**src/rtl/traffic_pkg.sv**
```systemverilog
// rtl/traffic_pkg.sv - shared lamp patterns, monitor states, fault codes and defaults
package traffic_pkg;

  localparam int YEL_MIN_DEF    = 2;
  localparam int YEL_MAX_DEF    = 8;
  localparam int FLASH_HALF_DEF = 4;

  // Lamp vector order is {Ra, Ga, Ya, Rb, Gb, Yb}
  localparam logic [5:0] PAT_A_GO  = 6'b010_100;
  localparam logic [5:0] PAT_A_YEL = 6'b001_100;
  localparam logic [5:0] PAT_B_GO  = 6'b100_010;
  localparam logic [5:0] PAT_B_YEL = 6'b100_001;
  localparam logic [5:0] PAT_ALL_RED = 6'b100_100;

  typedef enum logic [2:0] {
    ST_INIT  = 3'd0,
    ST_A_GO  = 3'd1,
    ST_A_YEL = 3'd2,
    ST_B_GO  = 3'd3,
    ST_B_YEL = 3'd4,
    ST_FAULT = 3'd5
  } mon_state_t;

  typedef enum logic [2:0] {
    FC_NONE       = 3'd0,
    FC_LAMP       = 3'd1,
    FC_CONFLICT   = 3'd2,
    FC_TRANSITION = 3'd3,
    FC_YEL_SHORT  = 3'd4,
    FC_YEL_LONG   = 3'd5
  } fault_code_t;

  function automatic mon_state_t next_phase(input mon_state_t s);
    case (s)
      ST_A_GO:  return ST_A_YEL;
      ST_A_YEL: return ST_B_GO;
      ST_B_GO:  return ST_B_YEL;
      ST_B_YEL: return ST_A_GO;
      default:  return ST_INIT;
    endcase
  endfunction

endpackage

```
**src/rtl/signal_pattern_decoder.sv**
```systemverilog
// rtl/signal_pattern_decoder.sv - classifies the six lamp drives into a legal phase or an error
module signal_pattern_decoder
  import traffic_pkg::*;
(
  input  logic       ra_i,
  input  logic       ga_i,
  input  logic       ya_i,
  input  logic       rb_i,
  input  logic       gb_i,
  input  logic       yb_i,
  output mon_state_t pat_state_o,
  output logic       lamp_err_o,
  output logic       conflict_err_o
);

  logic [5:0] lamps;
  logic       a_one;
  logic       b_one;

  assign lamps = {ra_i, ga_i, ya_i, rb_i, gb_i, yb_i};
  assign a_one = (ra_i ^ ga_i ^ ya_i) & ~(ra_i & ga_i & ya_i);
  assign b_one = (rb_i ^ gb_i ^ yb_i) & ~(rb_i & gb_i & yb_i);

  // All-red has one lamp per direction but is not a phase the controller may show
  assign lamp_err_o     = ~(a_one & b_one) | (lamps == PAT_ALL_RED);
  assign conflict_err_o = (ga_i | ya_i) & (gb_i | yb_i);

  always_comb begin
    pat_state_o = ST_INIT;
    case (lamps)
      PAT_A_GO:  pat_state_o = ST_A_GO;
      PAT_A_YEL: pat_state_o = ST_A_YEL;
      PAT_B_GO:  pat_state_o = ST_B_GO;
      PAT_B_YEL: pat_state_o = ST_B_YEL;
      default:   pat_state_o = ST_INIT;
    endcase
  end

endmodule

```
**src/rtl/signal_conflict_monitor.sv**
```systemverilog
// rtl/signal_conflict_monitor.sv - lamp-sequence monitor with latched fault code and flashing red
module signal_conflict_monitor
  import traffic_pkg::*;
#(
  parameter int YEL_MIN    = YEL_MIN_DEF,
  parameter int YEL_MAX    = YEL_MAX_DEF,
  parameter int FLASH_HALF = FLASH_HALF_DEF
) (
  input  logic       clk,
  input  logic       rst,
  input  logic       Ra,
  input  logic       Ga,
  input  logic       Ya,
  input  logic       Rb,
  input  logic       Gb,
  input  logic       Yb,
  input  logic       fault_clr,
  output logic       fault,
  output logic [2:0] fault_code,
  output logic       flash,
  output logic [7:0] cycles,
  output logic [2:0] mon_state
);

  localparam logic [7:0] YEL_MIN_C  = 8'(YEL_MIN);
  localparam logic [7:0] YEL_MAX_C  = 8'(YEL_MAX);
  localparam logic [7:0] FLASH_LAST = 8'(FLASH_HALF - 1);

  mon_state_t  state_q, state_d;
  fault_code_t code_q, code_d;
  fault_code_t viol;
  logic        fault_q, fault_d;
  logic        flash_q, flash_d;
  logic [7:0]  dwell_q, dwell_d;
  logic [7:0]  fcnt_q, fcnt_d;
  logic [7:0]  cycles_q, cycles_d;
  logic [7:0]  dwell_inc;
  logic        in_yellow;

  mon_state_t  pat_state;
  logic        lamp_err;
  logic        conflict_err;

  signal_pattern_decoder u_decoder (
    .ra_i           (Ra),
    .ga_i           (Ga),
    .ya_i           (Ya),
    .rb_i           (Rb),
    .gb_i           (Gb),
    .yb_i           (Yb),
    .pat_state_o    (pat_state),
    .lamp_err_o     (lamp_err),
    .conflict_err_o (conflict_err)
  );

  assign dwell_inc = (dwell_q == 8'hFF) ? 8'hFF : dwell_q + 8'd1;
  assign in_yellow = (state_q == ST_A_YEL) || (state_q == ST_B_YEL);

  always_ff @(posedge clk) begin
    if (rst) begin
      state_q  <= ST_INIT;
      code_q   <= FC_NONE;
      fault_q  <= 1'b0;
      flash_q  <= 1'b0;
      dwell_q  <= 8'd0;
      fcnt_q   <= 8'd0;
      cycles_q <= 8'd0;
    end else begin
      state_q  <= state_d;
      code_q   <= code_d;
      fault_q  <= fault_d;
      flash_q  <= flash_d;
      dwell_q  <= dwell_d;
      fcnt_q   <= fcnt_d;
      cycles_q <= cycles_d;
    end
  end

  always_comb begin
    state_d  = state_q;
    code_d   = code_q;
    fault_d  = fault_q;
    flash_d  = flash_q;
    dwell_d  = dwell_q;
    fcnt_d   = fcnt_q;
    cycles_d = cycles_q;
    viol     = FC_NONE;

    case (state_q)
      ST_FAULT: begin
        if (fault_clr) begin
          state_d = ST_INIT;
          code_d  = FC_NONE;
          fault_d = 1'b0;
          flash_d = 1'b0;
          fcnt_d  = 8'd0;
          dwell_d = 8'd0;
        end else begin
          dwell_d = dwell_inc;
          if (fcnt_q == FLASH_LAST) begin
            flash_d = ~flash_q;
            fcnt_d  = 8'd0;
          end else begin
            fcnt_d = fcnt_q + 8'd1;
          end
        end
      end
      ST_INIT: begin
        if (lamp_err)          viol = FC_LAMP;
        else if (conflict_err) viol = FC_CONFLICT;
        else begin
          state_d = pat_state;
          dwell_d = 8'd1;
        end
      end
      default: begin
        if (lamp_err)          viol = FC_LAMP;
        else if (conflict_err) viol = FC_CONFLICT;
        else if (pat_state == state_q) begin
          // Holding yellow is illegal once the next dwell value would pass YEL_MAX
          if (in_yellow && dwell_q >= YEL_MAX_C) viol = FC_YEL_LONG;
          else                                   dwell_d = dwell_inc;
        end else if (pat_state == next_phase(state_q)) begin
          if (in_yellow && dwell_q < YEL_MIN_C) viol = FC_YEL_SHORT;
          else begin
            state_d = pat_state;
            dwell_d = 8'd1;
            if (state_q == ST_B_YEL) cycles_d = cycles_q + 8'd1;
          end
        end else begin
          viol = FC_TRANSITION;
        end
      end
    endcase

    if (viol != FC_NONE) begin
      state_d = ST_FAULT;
      code_d  = viol;
      fault_d = 1'b1;
      flash_d = 1'b1;
      fcnt_d  = 8'd0;
      dwell_d = 8'd1;
    end
  end

  assign fault      = fault_q;
  assign fault_code = code_q;
  assign flash      = flash_q;
  assign cycles     = cycles_q;
  assign mon_state  = state_q;

endmodule

```
**config.mk**
```make
export PLATFORM = asap7
export DESIGN_NAME = signal_conflict_monitor
export DESIGN_NICKNAME = d
export VERILOG_FILES = /design/src/rtl/traffic_pkg.sv /design/src/rtl/signal_pattern_decoder.sv /design/src/rtl/signal_conflict_monitor.sv
export SDC_FILE = /design/constraint.sdc
export NUM_CORES = 1
export LEC_CHECK = 0
export ABC_CLOCK_PERIOD_IN_PS = 1070
export BUFFER_PORTS_ARGS = -buffer_cell BUFx2_ASAP7_75t_R
export CORE_AREA = 1 1 8.6 8.8
export CORNER = TC
export DETAILED_ROUTE_END_ITERATION = 7
export DIE_AREA = 0 0 9.6 9.8
export PLACE_DENSITY_LB_ADDON = 0.2
export SLEW_MARGIN = 0
export SYNTH_ARGS = -nofsm -noshare
export SYNTH_HDL_FRONTEND = slang
export SYNTH_SLANG_ARGS = --single-unit
```
**constraint.sdc**
```tcl
# times in ps, capacitances in fF
create_clock -name clk -period 1070 [get_ports clk]
set_input_delay 107 -clock clk [delete_from_list [all_inputs] [get_ports clk]]
set_output_delay 107 -clock clk [all_outputs]
set_load 1 [all_outputs]
```
# After elaboration in Yosys (flattened, before gate mapping)
# Cells that the tools add are included.
dict set report totals {
  ff_bits 32
  inputBits 9
  output_inout_bits 16
  wordCells 139
}
dict set report classes {
  n_addsub 3
  order_cmp 2
  eq_ne 32
  n_mux 48
  n_bitwise 24
  n_reduce_logical 21
}
# operator n
set ops {}
lappend ops {{$mux 8} 12}
lappend ops {{$mux 3} 21}
lappend ops {{$add 8x1->8 const B} 3}
lappend ops {{$pmux 3 s4} 2}
lappend ops {{$reduce_and 7->1} 3}
lappend ops {{$eq 6x6->1 const B} 3}
lappend ops {{$pmux 8 s2} 1}
lappend ops {{$reduce_and 8->1} 2}
lappend ops {{$ne 3x1->1 const B} 4}
lappend ops {{$pmux 3 s2} 2}
lappend ops {{$ne 5x2->1 const B} 2}
lappend ops {{$ne 3x3->1 const B} 3}
lappend ops {{$not 1->1} 9}
lappend ops {{$reduce_bool 3->1} 3}
lappend ops {{$and 1x1->1} 8}
lappend ops {{$eq 8x2->1 const B} 1}
lappend ops {{$eq 8x8->1 const B} 1}
lappend ops {{$ge 8x4->1 const B} 1}
lappend ops {{$lt 8x2->1 const B} 1}
lappend ops {{$mux 1} 8}
lappend ops {{$ne 4x1->1 const B} 2}
lappend ops {{$ne 4x2->1 const B} 2}
lappend ops {{$reduce_bool 4->1} 2}
lappend ops {{$eq 3x2->1 const B} 2}
lappend ops {{other kinds (17)} 32}

# Longest topological paths before layout
# Gate-level depths: netlist (run 1).
dict set report depth {
  word_depth 18
  ltp_mapped 11
  ltp_nobuf 8
}

# By module
# A second synthesis (run 1) with hierarchy kept.
dict set report hier_totals {
  hier_cells 274
  area_unflattened_um2 33.184
}
# mod n_inst cells_per_inst area_per_inst_um2 seq_area_each_um2
set modules_own_cells {}
lappend modules_own_cells {signal_conflict_monitor 1 251 30.822 9.331}
lappend modules_own_cells {signal_pattern_decoder 1 23 2.362 0.000}

# Worst setup path before layout (run 1)
# No wires, ideal clock.
dict set report synth_path {
  path_kind {input-to-reg}
  start {in Ya}
  end {reg dwell_q[6]}
  setup_ps 21.6
  arrival_ps 412.6
  required_time_ps 1048.4
  slack_ps 635.8
  cell_stages 10
  path_buffers 2
  path_cell_list {BUFx6f > INVx1 > OR4x1 > AOI21x1 > XNOR2x2 > OA21x2 > OR3x1 > OR4x1 > BUFx6f > AOI211x1}
}
dict set report synth_via {
  elab_chain_cells 10
  word_cells_on_any_way 38
  classes_between {eq/ne: 13; mux: 12; bitwise: 9; reduce/logical: 4}
}
# item line_no
set synth_lines {}
lappend synth_lines {{start: declaration} signal_conflict_monitor.sv:13} ;# input logic Ya,
lappend synth_lines {{$eq 6x6->1 (tied with other cells)} signal_pattern_decoder.sv:30} ;# case (lamps)
lappend synth_lines {{$pmux 3 s4 or $not 1->1 (tied branches)} {signal_pattern_decoder.sv:30, signal_pattern_decoder.sv:21}}
lappend synth_lines {{$eq 3x3->1 or $and 1x1->1 (tied branches)} {signal_conflict_monitor.sv:123, signal_pattern_decoder.sv:21}}
lappend synth_lines {{$mux 3 or $and 1x1->1 (tied branches)} {signal_conflict_monitor.sv:123, signal_pattern_decoder.sv:25}}
lappend synth_lines {{$mux 3 or $not 1->1 (tied branches)} {signal_conflict_monitor.sv:119, signal_pattern_decoder.sv:25}}
lappend synth_lines {{$mux 3 or $or 1x1->1 (tied branches)} {signal_conflict_monitor.sv:118, signal_pattern_decoder.sv:25}}
lappend synth_lines {{$mux 3 or $mux 2 (tied branches)} {signal_conflict_monitor.sv:117, signal_conflict_monitor.sv:109}}
lappend synth_lines {{$pmux 3 s2} signal_conflict_monitor.sv:89} ;# case (state_q)
lappend synth_lines {{$reduce_bool 3->1} signal_conflict_monitor.sv:136} ;# if (viol != FC_NONE) begin
lappend synth_lines {{$reduce_or 2->1 (no source line)} -}
lappend synth_lines {{end signal: assignment} signal_conflict_monitor.sv:73} ;# dwell_q <= dwell_d;
lappend synth_lines {{end: declaration} signal_conflict_monitor.sv:34} ;# logic [7:0] dwell_q, dwell_d;
# Several ways; a longest one is shown, not always the timed one. The select of a mux whose other input is x is not followed.
# A chain may end at the register's enable or synchronous reset.

# Final worst setup path (run 1)
dict set report layout_path {
  start {reg state_q[2] (netlist: mon_state[2])}
  end {reg dwell_q[5]}
}
dict set report layout_via {
  elab_chain_cells 14
  word_cells_on_any_way 37
  classes_between {eq/ne: 13; mux: 16; reduce/logical: 8}
}
# item line_no
set layout_lines {}
lappend layout_lines {{start: declaration} signal_conflict_monitor.sv:29} ;# mon_state_t state_q, state_d;
lappend layout_lines {{start signal: assignment} signal_conflict_monitor.sv:69} ;# state_q <= state_d;
lappend layout_lines {{$eq 3x3->1 (tied with other cells)} {traffic_pkg.sv:34, signal_conflict_monitor.sv:57}}
lappend layout_lines {{$pmux 3 s4} traffic_pkg.sv:34} ;# case (s)
lappend layout_lines {{$mux 3} signal_conflict_monitor.sv:119} ;# else if (pat_state == state_q) begin
lappend layout_lines {{$mux 3} signal_conflict_monitor.sv:118} ;# else if (conflict_err) viol = FC_CONFLICT;
lappend layout_lines {{$mux 3} signal_conflict_monitor.sv:117} ;# if (lamp_err) viol = FC_LAMP;
lappend layout_lines {{$mux 3} signal_conflict_monitor.sv:89}
lappend layout_lines {{$eq 3x3->1} signal_conflict_monitor.sv:123} ;# end else if (pat_state == next_phase(state_q)) begin
lappend layout_lines {{$mux 3} signal_conflict_monitor.sv:123}
lappend layout_lines {{$mux 3} signal_conflict_monitor.sv:119}
lappend layout_lines {{$mux 3} signal_conflict_monitor.sv:118}
lappend layout_lines {{$mux 3} signal_conflict_monitor.sv:117}
lappend layout_lines {{$pmux 3 s2} signal_conflict_monitor.sv:89}
lappend layout_lines {{$reduce_bool 3->1} signal_conflict_monitor.sv:136}
lappend layout_lines {{$reduce_or 2->1 (no source line)} -}
# Several ways; a longest one is shown, not always the timed one. The select of a mux whose other input is x is not followed.

==> metrics.md, run 1 <==
| Metric | Value |
|---|---|
| Clk root buf | `BUFx2` |
| Post-DRT Antenna Nets | `0` |
| Core Util, Final | `66.0%` |
| CP startpoint kind | `flop` |
| Vias in the first global route | `2402` |
| Ports | `25` |
| Commonest cells post-synth | `32 x DFFHQNx1, 31 x INVx1, 19 x NOR2x1` |
| Largest family of logic cells by synthesized area | `simple AND/OR/NAND/NOR gates` |
| CP arrival | `491 ps` |
| Std cell rows | `28` |
| CP cell instances | `INVx1 -> AO21x1 -> OR5x1 -> OA21x2 -> OR3x1 -> OR4x1 -> AOI21x1` |
| #FFs+latches synth | `32` |
| Worst VDD drop | `0.000838 V` |
| Grt ovf | `0` |
| Clock slew at reported path FFs | `30 ps` |
| Worst path bufs/invs | `1` |
| Pre-antenna DRT Iters | `3` |
| Final setup TNS | `0 ps` |
| IO Port Bufs | `24` |
| Number of post-CTS setup repair buffers | `0` |
| CTS sink count | `32` |
| Pre-CTS WS | `586 ps` |
| Longest Clk Path Bufs | `2` |
| CP delay by family, top | `simple AND/OR/NAND/NOR gates` |
| WL per Instance | `1.73 µm` |
| Reg area | `9.33 µm²` |
| Total power | `0.119 mW` |
| CP peak stage delay | `95 ps` |
| Hold buffer count at cts | `0` |
| Wirelength, routed | `626 µm` |
| Mapped Avg Cell Area | `0.121 µm²` |
| Largest net degree at the start of global routing | `24` |
| Final Max Tran Viols | `0` |
| Warnings from Yosys | `1` |
| Nets | `315` |
| Final setup margin | `614 ps` |
| CP required | `1105 ps` |
| Crit path capture type | `flop` |
| Ys flop type | `DFFHQNx1` |
| Routed via count | `2638` |
| Area occupied by multi-input gates | `22.9 µm²` |
| Worst path slowest cell | `DFFHQNx1` |
| WL M2 | `249 µm` |
| Post-synthesis adder-cell area fraction | `0%` |
| Register area share after synthesis | `26.5%` |
| Max cap viols | `0` |
| Post-CTS Resized | `0` |
| M3 wire length | `306 µm` |
| Fmax | `2190 MHz` |
| Yosys top cell area share | `26.5%` |
| Clock skew | `4.41 ps` |
| Final routed DRC violation total | `0` |
| Final-report hold violation count | `0` |
| Cts bufs inserted | `5` |
| Die W | `9.60 µm` |
| Crit Path Class | `flop to flop` |
| GRT Util Overall | `8.48%` |
| Fillers | `351` |
| DR iter-0 viols | `54` |
| Share of cells above drive strength 1 | `32.0%` |
| Syn Inst Count | `290` |
| Post-Syn Area | `35.2 µm²` |
| Normalized max-slew margin | `53.3%` |
| Starting Density | `61.5%` |
| Top-count cell post-synth | `DFFHQNx1` |
| Asr flop ratio synth | `0%` |
| CP Max Fanout | `11` |
| Worst-Margin Slew | `149 ps` |
| Worst min-delay path class | `flop to flop` |
| Period utilization | `42.6%` |
| Cell taking the most area after synthesis | `DFFHQNx1` |
| Placeable Area | `57.2 µm²` |
| Placer Congestion | `0.541` |
| Leak pwr | `31.8 nW` |
| PD cells | `3160 mW/mm²` |
| Worst-skew pair later-pin latency | `50 ps` |
| Area Overhead vs Synth | `7.30%` |
| Hpwl dp | `476 µm` |
| Die footprint | `94.1 µm²` |
| Compound-Gate Fraction of Synth Area | `24.2%` |
| Top cells by area, synth | `DFFHQNx1 27%, NOR2x1 4.7%, OAI21x1 4.6%` |
| Final setup vio count | `0` |
| Status | `complete, no violations` |
| Clock H-tree levels | `2` |
| Tmin final | `456 ps` |
| RSZ-0062 raised after global routing | `no` |
| Xor and xnor fraction of the mapped netlist area | `5.47%` |
| Syn nets | `299` |
| First-pass GRT wire length | `1.04 mm` |
| CTS tree | `built` |
| M4 WL post-DR | `49 µm` |
| N_diodes | `0` |
| Via/cell ratio | `7.29` |
| Synth unique cells | `34` |
| Post-synthesis simple-gate area fraction | `35.4%` |
| Die Span Y | `9.80 µm` |
==> per-stage QoR <==
| step | instance area, µm² | hold slack [ps] | instances |
|---|---|---|---|
| 2_1_floorplan | 35.2 | 58.0 | 290 |
| 6_report | 37.7 | 61.3 | 362 |
| 4_1_cts | 37.7 | 61.8 | 362 |
| 3_5_place_dp | 37.1 | 61.6 | 355 |
| 5_1_grt | 37.7 | 63.8 | 362 |
| 3_3_place_gp | 37.1 | 61.4 | 355 |
==> cells in the final DEF (no fill, tap or decap), types with 3 or more instances in the layout <==
master and instances:
AND2x2 11, AND3x1 10, AND4x1 12, AND5x1 5, AO21x1 10, AOI211x1 3, AOI21x1 12, BUFx2 30
DFFHQNx1 32, INVx1 31, NAND2x1 14, NOR2x1 19, NOR3x1 8, OA211x2 10, OA21x2 13, OAI21x1 14
OR2x2 11, OR3x1 18, OR4x1 11, OR5x1 4, XNOR2x2 8, XOR2x2 4
==> cell families (layout without fill, tap and decap cells) <==
| family | after synthesis | count (layout) |
|---|---|---|
| xor gates and xnor gates | 12 | 12 |
| AOI/OAI and AO/OA | 71 | 71 |
| DFF | 32 | 32 |
| and+or+nand+nor | 127 | 127 |
| buffers and inverters | 48 | 64 |
==> layer usage <==
metal | part of all wire [%] | track usage, % | up-vias
M6 | 0 | 0 | 0
M2 | 40 | 19.7 | 1403
M3 | 49 | 16.5 | 140
M4 | 7.8 | 2.42 | 28
M5 | 3.0 | 2.63 | 0
M1 | - | - | 1067
M7 | 0 | 0 | -
==> report_power, final <==
part,switching (mW),internal [mW],total (mW),leakage [nW]
Sequential,0.00436,0.0390,0.0433,7.07
Combinational,0.0308,0.0241,0.0550,24.0
Clock,0.0114,0.00957,0.0210,0.716
==> flip-flops by register name (all words and copies together), names as in the netlist <==
| name | count |
|---|---|
| cycles | 8 |
| dwell_q | 8 |
| fault | 1 |
| fault_code | 3 |
| fcnt_q | 8 |
| flash | 1 |
| mon_state | 3 |
==> worst paths after layout <==
path                                                start                       to  slack (ps)  depth (start not counted)
worst max-delay path            mon_state[2]$_SDFFE_PP0P_  dwell_q[5]$_SDFFE_PP0P_         614                          7
worst max register to register  mon_state[2]$_SDFFE_PP0P_  dwell_q[5]$_SDFFE_PP0P_         614                          7
worst min register to register     cycles[6]$_SDFFE_PP0P_   cycles[6]$_SDFFE_PP0P_          61                          1
worst min-delay path               cycles[6]$_SDFFE_PP0P_   cycles[6]$_SDFFE_PP0P_          61                          1
==> worst register-to-register path, stage by stage, from the launching register on <==
cell	delay [ps]
DFFHQNx1	95
INVx1	60
AO21x1	38
OR5x1	72
OA21x2	39
OR3x1	41
OR4x1	72
AOI21x1	26
==> cell type report <==
cell class / instances / area share, %
Sequential cell: 32 / 24.7
Clock buffer: 7 / 1.70
Timing Repair Buffer: 24 / 4.64
Tap cell: 56 / 4.33
Inverter: 33 / 3.90
Multi-Input combinational cell: 210 / 60.7
Power figures use the tool's default switching activity.
==> inputs of run 2 (changes only) <==
--- a/config.mk
+++ b/config.mk
@@ -5,12 +5,12 @@
 export SDC_FILE = /design/constraint.sdc
 export NUM_CORES = 1
 export LEC_CHECK = 0
-export ABC_CLOCK_PERIOD_IN_PS = 1070
+export ABC_CLOCK_PERIOD_IN_PS = 420
 export BUFFER_PORTS_ARGS = -buffer_cell BUFx2_ASAP7_75t_R
-export CORE_AREA = 1 1 8.6 8.8
+export CORE_AREA = 1 1 8.8 9
 export CORNER = TC
 export DETAILED_ROUTE_END_ITERATION = 7
-export DIE_AREA = 0 0 9.6 9.8
+export DIE_AREA = 0 0 9.8 10
 export PLACE_DENSITY_LB_ADDON = 0.2
 export SLEW_MARGIN = 0
 export SYNTH_ARGS = -nofsm -noshare
==> constraint.sdc (replaced) <==
# times in ps, capacitances in fF
create_clock -name clk -period 420 [get_ports clk]
set_input_delay 42 -clock clk [delete_from_list [all_inputs] [get_ports clk]]
set_output_delay 42 -clock clk [all_outputs]
set_load 1 [all_outputs]
==> run 2 against run 1 <==
Compared with the run above:
- first-iteration DRC count rose by 50%
- clock skew increased by 0.12 ps
- die area rose by 4.2%
- worst setup slack worse by 580 ps
- clock power increased to 2.7 times the previous value
- critical path depth did not move
- sequential share of layout area fell by 0.48 points
- routed wire length is 0.80% lower
- sequential cell count is the same
- largest power group unchanged
- highest routed layer unchanged
==> metrics.md, run 2 (synthesis gave the netlist of run 1 again) <==
| Metric | Value |
|---|---|
| Status | `complete, no violations` |
| Die footprint | `98.0 µm² (+4.2%)` |
| Crit path capture type | `flop` |
| CP arrival | `433 ps (-58 ps)` |
| Hpwl dp | `482 µm (+1.2%)` |
| Wirelength, routed | `621 µm (-0.80%)` |
| Crit Path Class | `flop to flop` |
| R2r endpoint | `cycles[5]$_SDFFE_PP0P_` |
| Routed via count | `2691 (+2.0%)` |
| Reg2Reg Setup Slack | `36 ps (-578 ps)` |
| Area occupied by multi-input gates | `22.9 µm² (unchanged)` |
| Pre-antenna DRT Iters | `4 (+1)` |
| Placer Congestion | `0.551 (+1.8%)` |
| Worst-skew pair later-pin latency | `52 ps (about the same)` |
| CP cell instances | `INVx1 -> NOR2x1 -> AND4x1 -> OR5x1 -> AO21x1 -> OR4x1 -> OA211x2` |
| CP peak stage delay | `80 ps (-16 ps)` |
| Reg2Reg Launch Point | `mon_state[0]$_SDFFE_PP0P_` |
| Final Max Tran Viols | `0 (unchanged)` |
| Fillers | `333 (-5.1%)` |
| Via/cell ratio | `7.23 (-0.73%)` |
| Pre-CTS WS | `27.3 ps (-559 ps)` |
| Gr busiest metal | `M2` |
| Normalized max-slew margin | `56.0% (+2.7 points)` |
| Core Util, Final | `63.6% (-2.4 points)` |
| Clock slew at reported path FFs | `31 ps (about the same)` |
| Worst min-delay path class | `input port to flop` |
| Hold path endpoint | `cycles[6]$_SDFFE_PP0P_` |
| Hold buffer count at cts | `0 (unchanged)` |
| Die W | `9.80 µm (+2.1%)` |
| CP startpoint kind | `flop` |
| Hold Crit Start | `rst` |
| Max cap viols | `0 (unchanged)` |
| Clk root buf | `BUFx2` |
| Worst reg-to-reg path cell count | `7 (unchanged)` |
| Cts bufs inserted | `5 (unchanged)` |
| RSZ-0062 raised after global routing | `no` |
| GRT M2 Usage | `19.4% (-0.29 points)` |
| Fmax | `2610 MHz (+19%)` |
| Final setup TNS | `0 ps (unchanged)` |
| Routing usage on M4 | `2.22% (-0.20 points)` |
| CTS sink count | `32 (unchanged)` |
| Worst path bufs/invs | `1 (unchanged)` |
| CP Max Fanout | `10 (-1)` |
| PD cells | `8120 mW/mm² (+160%)` |
| N_diodes | `0 (unchanged)` |
| IO Port Bufs | `24 (unchanged)` |
| Most frequent cells in the layout | `32 x DFFHQNx1, 31 x INVx1, 30 x BUFx2` |
| Std cell rows | `29 (+3.6%)` |
| Worst-Margin Slew | `141 ps (-8.53 ps)` |
| Area Overhead vs Synth | `9.42%` |
| Routing usage on M3 | `15.4% (-1.1 points)` |
| First-pass GRT wire length | `1.05 mm (+1.3%)` |
| CP delay by family, top | `simple AND/OR/NAND/NOR gates` |
| Share of cells above drive strength 1 | `33.8% (+1.7 points)` |
| Die Span Y | `10 µm (+2.0%)` |
| Longest Clk Path Bufs | `2 (unchanged)` |
| Final setup margin | `36.5 ps (-578 ps)` |
| Tmin final | `384 ps (-72.2 ps)` |
| Post-Place Cells | `364 (+2.5%)` |
| CP required | `469 ps (-636 ps)` |
| Hold Path Stages | `2 (+1)` |
| Reg area | `9.33 µm² (unchanged)` |
| Ports | `25 (unchanged)` |
| Final-report hold violation count | `0 (unchanged)` |
| CTS tree | `built` |
| DR iter-0 viols | `81 (+50%)` |
| Clock H-tree levels | `2 (unchanged)` |
| Non-filler cells in the finished layout | `372 (+2.8%)` |
| Commonest non-fill, non-tap cell in the layout | `DFFHQNx1` |
| GRT Util Overall | `8.14% (-0.34 points)` |
| CP startpoint | `mon_state[0]$_SDFFE_PP0P_` |
| Number of post-CTS setup repair buffers | `0 (unchanged)` |
| Vias in the first global route | `2395 (-0.29%)` |
| DP Area | `37.7 µm² (+1.8%)` |
| Post-DRT Antenna Nets | `0 (unchanged)` |
| Period utilization | `91.3% (+49 points)` |
| Leak pwr | `33.0 nW (+3.7%)` |
| Starting Density | `58.1% (-3.4 points)` |
| Largest net degree at the start of global routing | `24 (unchanged)` |
| Final instance area | `38.5 µm² (+2.0%)` |
| Post-CTS Resized | `0 (unchanged)` |
| Clock skew | `4.53 ps (+0.120 ps)` |
| Final routed DRC violation total | `0 (unchanged)` |
| Nets | `322 (+2.2%)` |
| Final setup vio count | `0 (unchanged)` |
| Grt ovf | `0 (unchanged)` |
| Worst path slowest cell | `DFFHQNx1` |
| Placeable Area | `60.5 µm² (+5.8%)` |
| Worst VDD drop | `0.00221 V (+160%)` |
| WL per Instance | `1.67 µm (-3.5%)` |
run 2: per-layer routing:
metal	part of all wire, %	routed length [µm]
M2	38	238
M3	48	299
M4	10	65
M5	2.9	18
M6	0	0
M7	0	0
run 2: report_power, final:
group          leakage (nW)  switching (mW)  internal, mW
logic                  25.1          0.0856        0.0660
clock network         0.793          0.0311        0.0253
registers              7.07         0.00495        0.0992
run 2: layout make-up:
type | instances | share of cell area [%]
multi-input cells | 210 | 59.5
clock buffers | 7 | 1.67
repair buffers | 31 | 6.14
clock inverters | 1 | 0.190
flip-flops and latches | 32 | 24.3
well taps | 58 | 4.40
inverters | 33 | 3.83
run 2: through the flow:
step | total power [mW] | hold WS [ps]
2_1_floorplan | 0.237 | 57.6
3_3_place_gp | 0.259 | 62.0
3_5_place_dp | 0.259 | 61.7
4_1_cts | 0.312 | 15.9
5_1_grt | 0.323 | 16.0
6_report | 0.312 | 16.8
run 2: worst max-delay path by stage:
stage	end	slack, ps	cells after the start
after CTS	dwell_q[6]$_SDFFE_PP0P_	37	7
after global placement	dwell_q[4]$_SDFFE_PP0P_	32	9
after detailed placement	dwell_q[2]$_SDFFE_PP0P_	27	9
final	cycles[5]$_SDFFE_PP0P_	36	7
after global routing	dwell_q[6]$_SDFFE_PP0P_	21	7
after floorplan	dwell_q[6]$_SDFFE_PP0P_	51	10
==> inputs of run 3 (changes only) <==
--- a/config.mk
+++ b/config.mk
@@ -7,12 +7,15 @@
 export LEC_CHECK = 0
 export ABC_CLOCK_PERIOD_IN_PS = 420
 export BUFFER_PORTS_ARGS = -buffer_cell BUFx2_ASAP7_75t_R
-export CORE_AREA = 1 1 8.8 9
+export CORE_AREA = 1 1 8.6 8.8
 export CORNER = TC
 export DETAILED_ROUTE_END_ITERATION = 7
-export DIE_AREA = 0 0 9.8 10
+export DIE_AREA = 0 0 9.6 9.8
 export PLACE_DENSITY_LB_ADDON = 0.2
+export RECOVER_POWER = 50
 export SLEW_MARGIN = 0
 export SYNTH_ARGS = -nofsm -noshare
 export SYNTH_HDL_FRONTEND = slang
+export SYNTH_HIERARCHICAL = 1
+export SYNTH_MINIMUM_KEEP_SIZE = 0
 export SYNTH_SLANG_ARGS = --single-unit
==> run 3 against run 2 <==
Compared with the run above:
- clock-buffer cell count unchanged
- register-to-register slack about the same
- final cell count down 3.5%
- sequential share of layout area up 1.1 points
- worst setup slack better by 0.55 ps
- critical path type unchanged
- critical endpoint is now cycles[3]$_SDFFE_PP0P_
- largest cell class unchanged
- largest power group is now registers
==> metrics.md, run 3 <==
| Metric | Value |
|---|---|
| Ports | `25 (unchanged)` |
| Die footprint | `94.1 µm² (-4.0%)` |
| CP startpoint | `mon_state[0]$_SDFFE_PP0P_` |
| PD cells | `5090 mW/mm² (-37%)` |
| CP arrival | `422 ps (-10 ps)` |
| Final setup TNS | `0 ps (unchanged)` |
| Std cell rows | `28 (-3.4%)` |
| Hpwl dp | `465 µm (-3.6%)` |
| Clk root buf | `BUFx2` |
| DR iter-0 viols | `35 (-57%)` |
| Placer Congestion | `0.537 (-2.5%)` |
| Die W | `9.60 µm (-2.0%)` |
| Synth unique cells | `41 (+21%)` |
| Placeable Area | `57.2 µm² (-5.5%)` |
| Worst-Margin Slew | `105 ps (-35.6 ps)` |
| Normalized max-slew margin | `67.1% (+11 points)` |
| N_diodes | `0 (unchanged)` |
| Register area share after synthesis | `28.1% (+1.6 points)` |
| Mapped Avg Cell Area | `0.121 µm² (about the same)` |
| Die Span Y | `9.80 µm (-2.0%)` |
| Grt ovf | `0 (unchanged)` |
| WL M2 | `236 µm (-0.84%)` |
| Combinational power share | `19.6% (-29 points)` |
| IO Port Bufs | `24 (unchanged)` |
| RSZ-0062 raised after global routing | `no` |
| CP required | `459 ps (-10 ps)` |
| Post-CTS Resized | `0 (unchanged)` |
| CP delay by family, top | `simple AND/OR/NAND/NOR gates` |
| Fmax | `2610 MHz (+0.14%)` |
| Pre-antenna DRT Iters | `3 (-1)` |
| Max cap viols | `0 (unchanged)` |
| Final routed DRC violation total | `0 (unchanged)` |
| Pre-CTS WS | `14.5 ps (-12.8 ps)` |
| Final setup margin | `37.0 ps (+0.545 ps)` |
| Yosys top cell area share | `28.1% (+1.6 points)` |
| Clock slew at reported path FFs | `34 ps (+3 ps)` |
| Longest Clk Path Bufs | `2 (unchanged)` |
| WL per Instance | `1.65 µm (-1.2%)` |
| Reg2Reg Launch Point | `mon_state[0]$_SDFFE_PP0P_` |
| Wirelength, routed | `592 µm (-4.7%)` |
| Hold buffer count at cts | `0 (unchanged)` |
| R2r endpoint | `cycles[3]$_SDFFE_PP0P_` |
| Vias in the first global route | `2345 (-2.1%)` |
| Hold Crit Start | `rst` |
| Share of cells above drive strength 1 | `36.0% (+2.2 points)` |
| Commonest non-fill, non-tap cell in the layout | `INVx1` |
| Largest net degree at the start of global routing | `13 (-46%)` |
| Seq pwr share | `49.8% (+16 points)` |
| Top cells by area, synth | `DFFHQNx1 28%, OA21x2 7.4%, AND3x1 7.1%` |
| Worst VDD drop | `0.00115 V (-48%)` |
| Commonest cells post-synth | `32 x DFFHQNx1, 32 x INVx1, 27 x AND3x1` |
| Worst path slowest cell | `DFFHQNx1` |
| Number of post-CTS setup repair buffers | `0 (unchanged)` |
| Via/cell ratio | `6.79 (-6.1%)` |
| Nets | `311 (-3.4%)` |
| Reg2Reg Setup Slack | `37 ps (about the same)` |
| Period utilization | `91.2% (-0.13 points)` |
| Post-Place Cells | `351 (-3.6%)` |
| #FFs+latches synth | `32 (unchanged)` |
| CTS tree | `built` |
| Cell taking the most area after synthesis | `DFFHQNx1` |
| Post-Syn Area | `33.2 µm² (-5.6%)` |
| CP cell instances | `INVx1 -> OR5x1 -> AO21x1 -> AND3x1 -> OR3x1 -> XNOR2x2 -> AND2x2` |
| CP startpoint kind | `flop` |
| Most frequent cells in the layout | `34 x INVx1, 33 x BUFx2, 32 x DFFHQNx1` |
| Post-DRT Antenna Nets | `0 (unchanged)` |
| Worst min-delay path class | `input port to flop` |
| Clock H-tree levels | `2 (unchanged)` |
| Syn nets | `283 (-5.4%)` |
| Fillers | `327 (-1.8%)` |
| CP Max Fanout | `11 (+1)` |
| Clk pwr share | `30.6% (+12 points)` |
| Starting Density | `58.1% (-0.077 points)` |
| Leak pwr | `33.3 nW (+0.95%)` |
| Ys flop type | `DFFHQNx1` |
| Status | `complete, no violations` |
| Net Switching | `0.0542 mW (-55%)` |
| Hold path endpoint | `dwell_q[0]$_SDFF_PP0_` |
| Clock skew | `4.73 ps (+0.196 ps)` |
| Final Max Tran Viols | `0 (unchanged)` |
| GRT Util Overall | `8.19% (+0.049 points)` |
| Hold Path Stages | `2 (unchanged)` |
| Routed via count | `2438 (-9.4%)` |
| Asr flop ratio synth | `0% (unchanged)` |
| First-pass GRT wire length | `1.02 mm (-2.9%)` |
| Final-report hold violation count | `0 (unchanged)` |
| Sw Ratio | `28.9% (-10 points)` |
| Crit path capture type | `flop` |
| Cts bufs inserted | `5 (unchanged)` |
| Worst reg-to-reg path cell count | `7 (unchanged)` |
| CP peak stage delay | `99 ps (+19 ps)` |
| M3 wire length | `296 µm (-1.0%)` |
| Warnings from Yosys | `33 (+32)` |
| Worst path bufs/invs | `1 (unchanged)` |
| CTS sink count | `32 (unchanged)` |
| Final setup vio count | `0 (unchanged)` |
| Area Overhead vs Synth | `11.0%` |
| Syn Inst Count | `274 (-5.5%)` |
| Tmin final | `383 ps (-0.545 ps)` |
| Pint | `0.133 mW (-30%)` |
| Crit Path Class | `flop to flop` |
| M4 WL post-DR | `48 µm (-26%)` |
| Non-filler cells in the finished layout | `359 (-3.5%)` |
| Worst-skew pair later-pin latency | `52 ps (about the same)` |
-- run 3: cell type report --
class	instances	area (µm²)	share of cell area, %
Multi-Input combinational cell	192	20.9	56.7
Sequential cell	32	9.33	25.3
Timing Repair Buffer	35	2.67	7.24
Tap cell	56	1.63	4.43
Inverter	36	1.60	4.35
Clock buffer	7	0.642	1.74
Clock inverter	1	0.0729	0.198
-- run 3: power groups by stage --
stage                     logic [mW]  clock network, mW  registers (mW)
after floorplan               0.0314                  0          0.0961
after global placement        0.0368                  0          0.0975
after detailed placement      0.0371                  0          0.0975
after CTS                     0.0372             0.0581          0.0936
after global routing          0.0385             0.0611          0.0936
final                         0.0367             0.0573          0.0934
-- run 3: cell families after synthesis --
kind of cell	count (synthesis)	share of synthesized area [%]
simple gates	116	33.9
buf+inv	50	8.92
compound gates	63	22.6
flops	32	28.1
xor+xnor	13	6.46
-- run 3: worst max-delay path by stage --
| stage | to | slack (ps) | cells after the start |
|---|---|---|---|
| after floorplan | cycles[3]$_SDFFE_PP0P_ | 43 | 13 |
| after global placement | cycles[3]$_SDFFE_PP0P_ | 21 | 11 |
| after detailed placement | cycles[3]$_SDFFE_PP0P_ | 14 | 11 |
| after CTS | cycles[3]$_SDFFE_PP0P_ | 53 | 7 |
| after global routing | cycles[7]$_SDFFE_PP0P_ | 24 | 7 |
| final | cycles[3]$_SDFFE_PP0P_ | 37 | 7 |
-- run 3: per-layer routing --
layer	global-route usage [%]	share of wire, %
M2	19.0	40
M3	16.1	50
M4	2.95	8.1
M5	1.69	1.9
M6	0	0
M7	0	0
-- run 3: metrics by stage --
stage | hold slack [ps] | cell area [µm²] | utilization, % | power, mW
floorplan | 56.6 | 33.2 | - | 0.127
global placement | 61.1 | 36.3 | 63.4 | 0.134
detailed placement | 60.6 | 36.3 | 63.4 | 0.135
CTS | 5.21 | 37.0 | 64.7 | 0.189
global route | 3.42 | 36.8 | 64.5 | 0.193
finish | 6.16 | 36.8 | 64.5 | 0.188
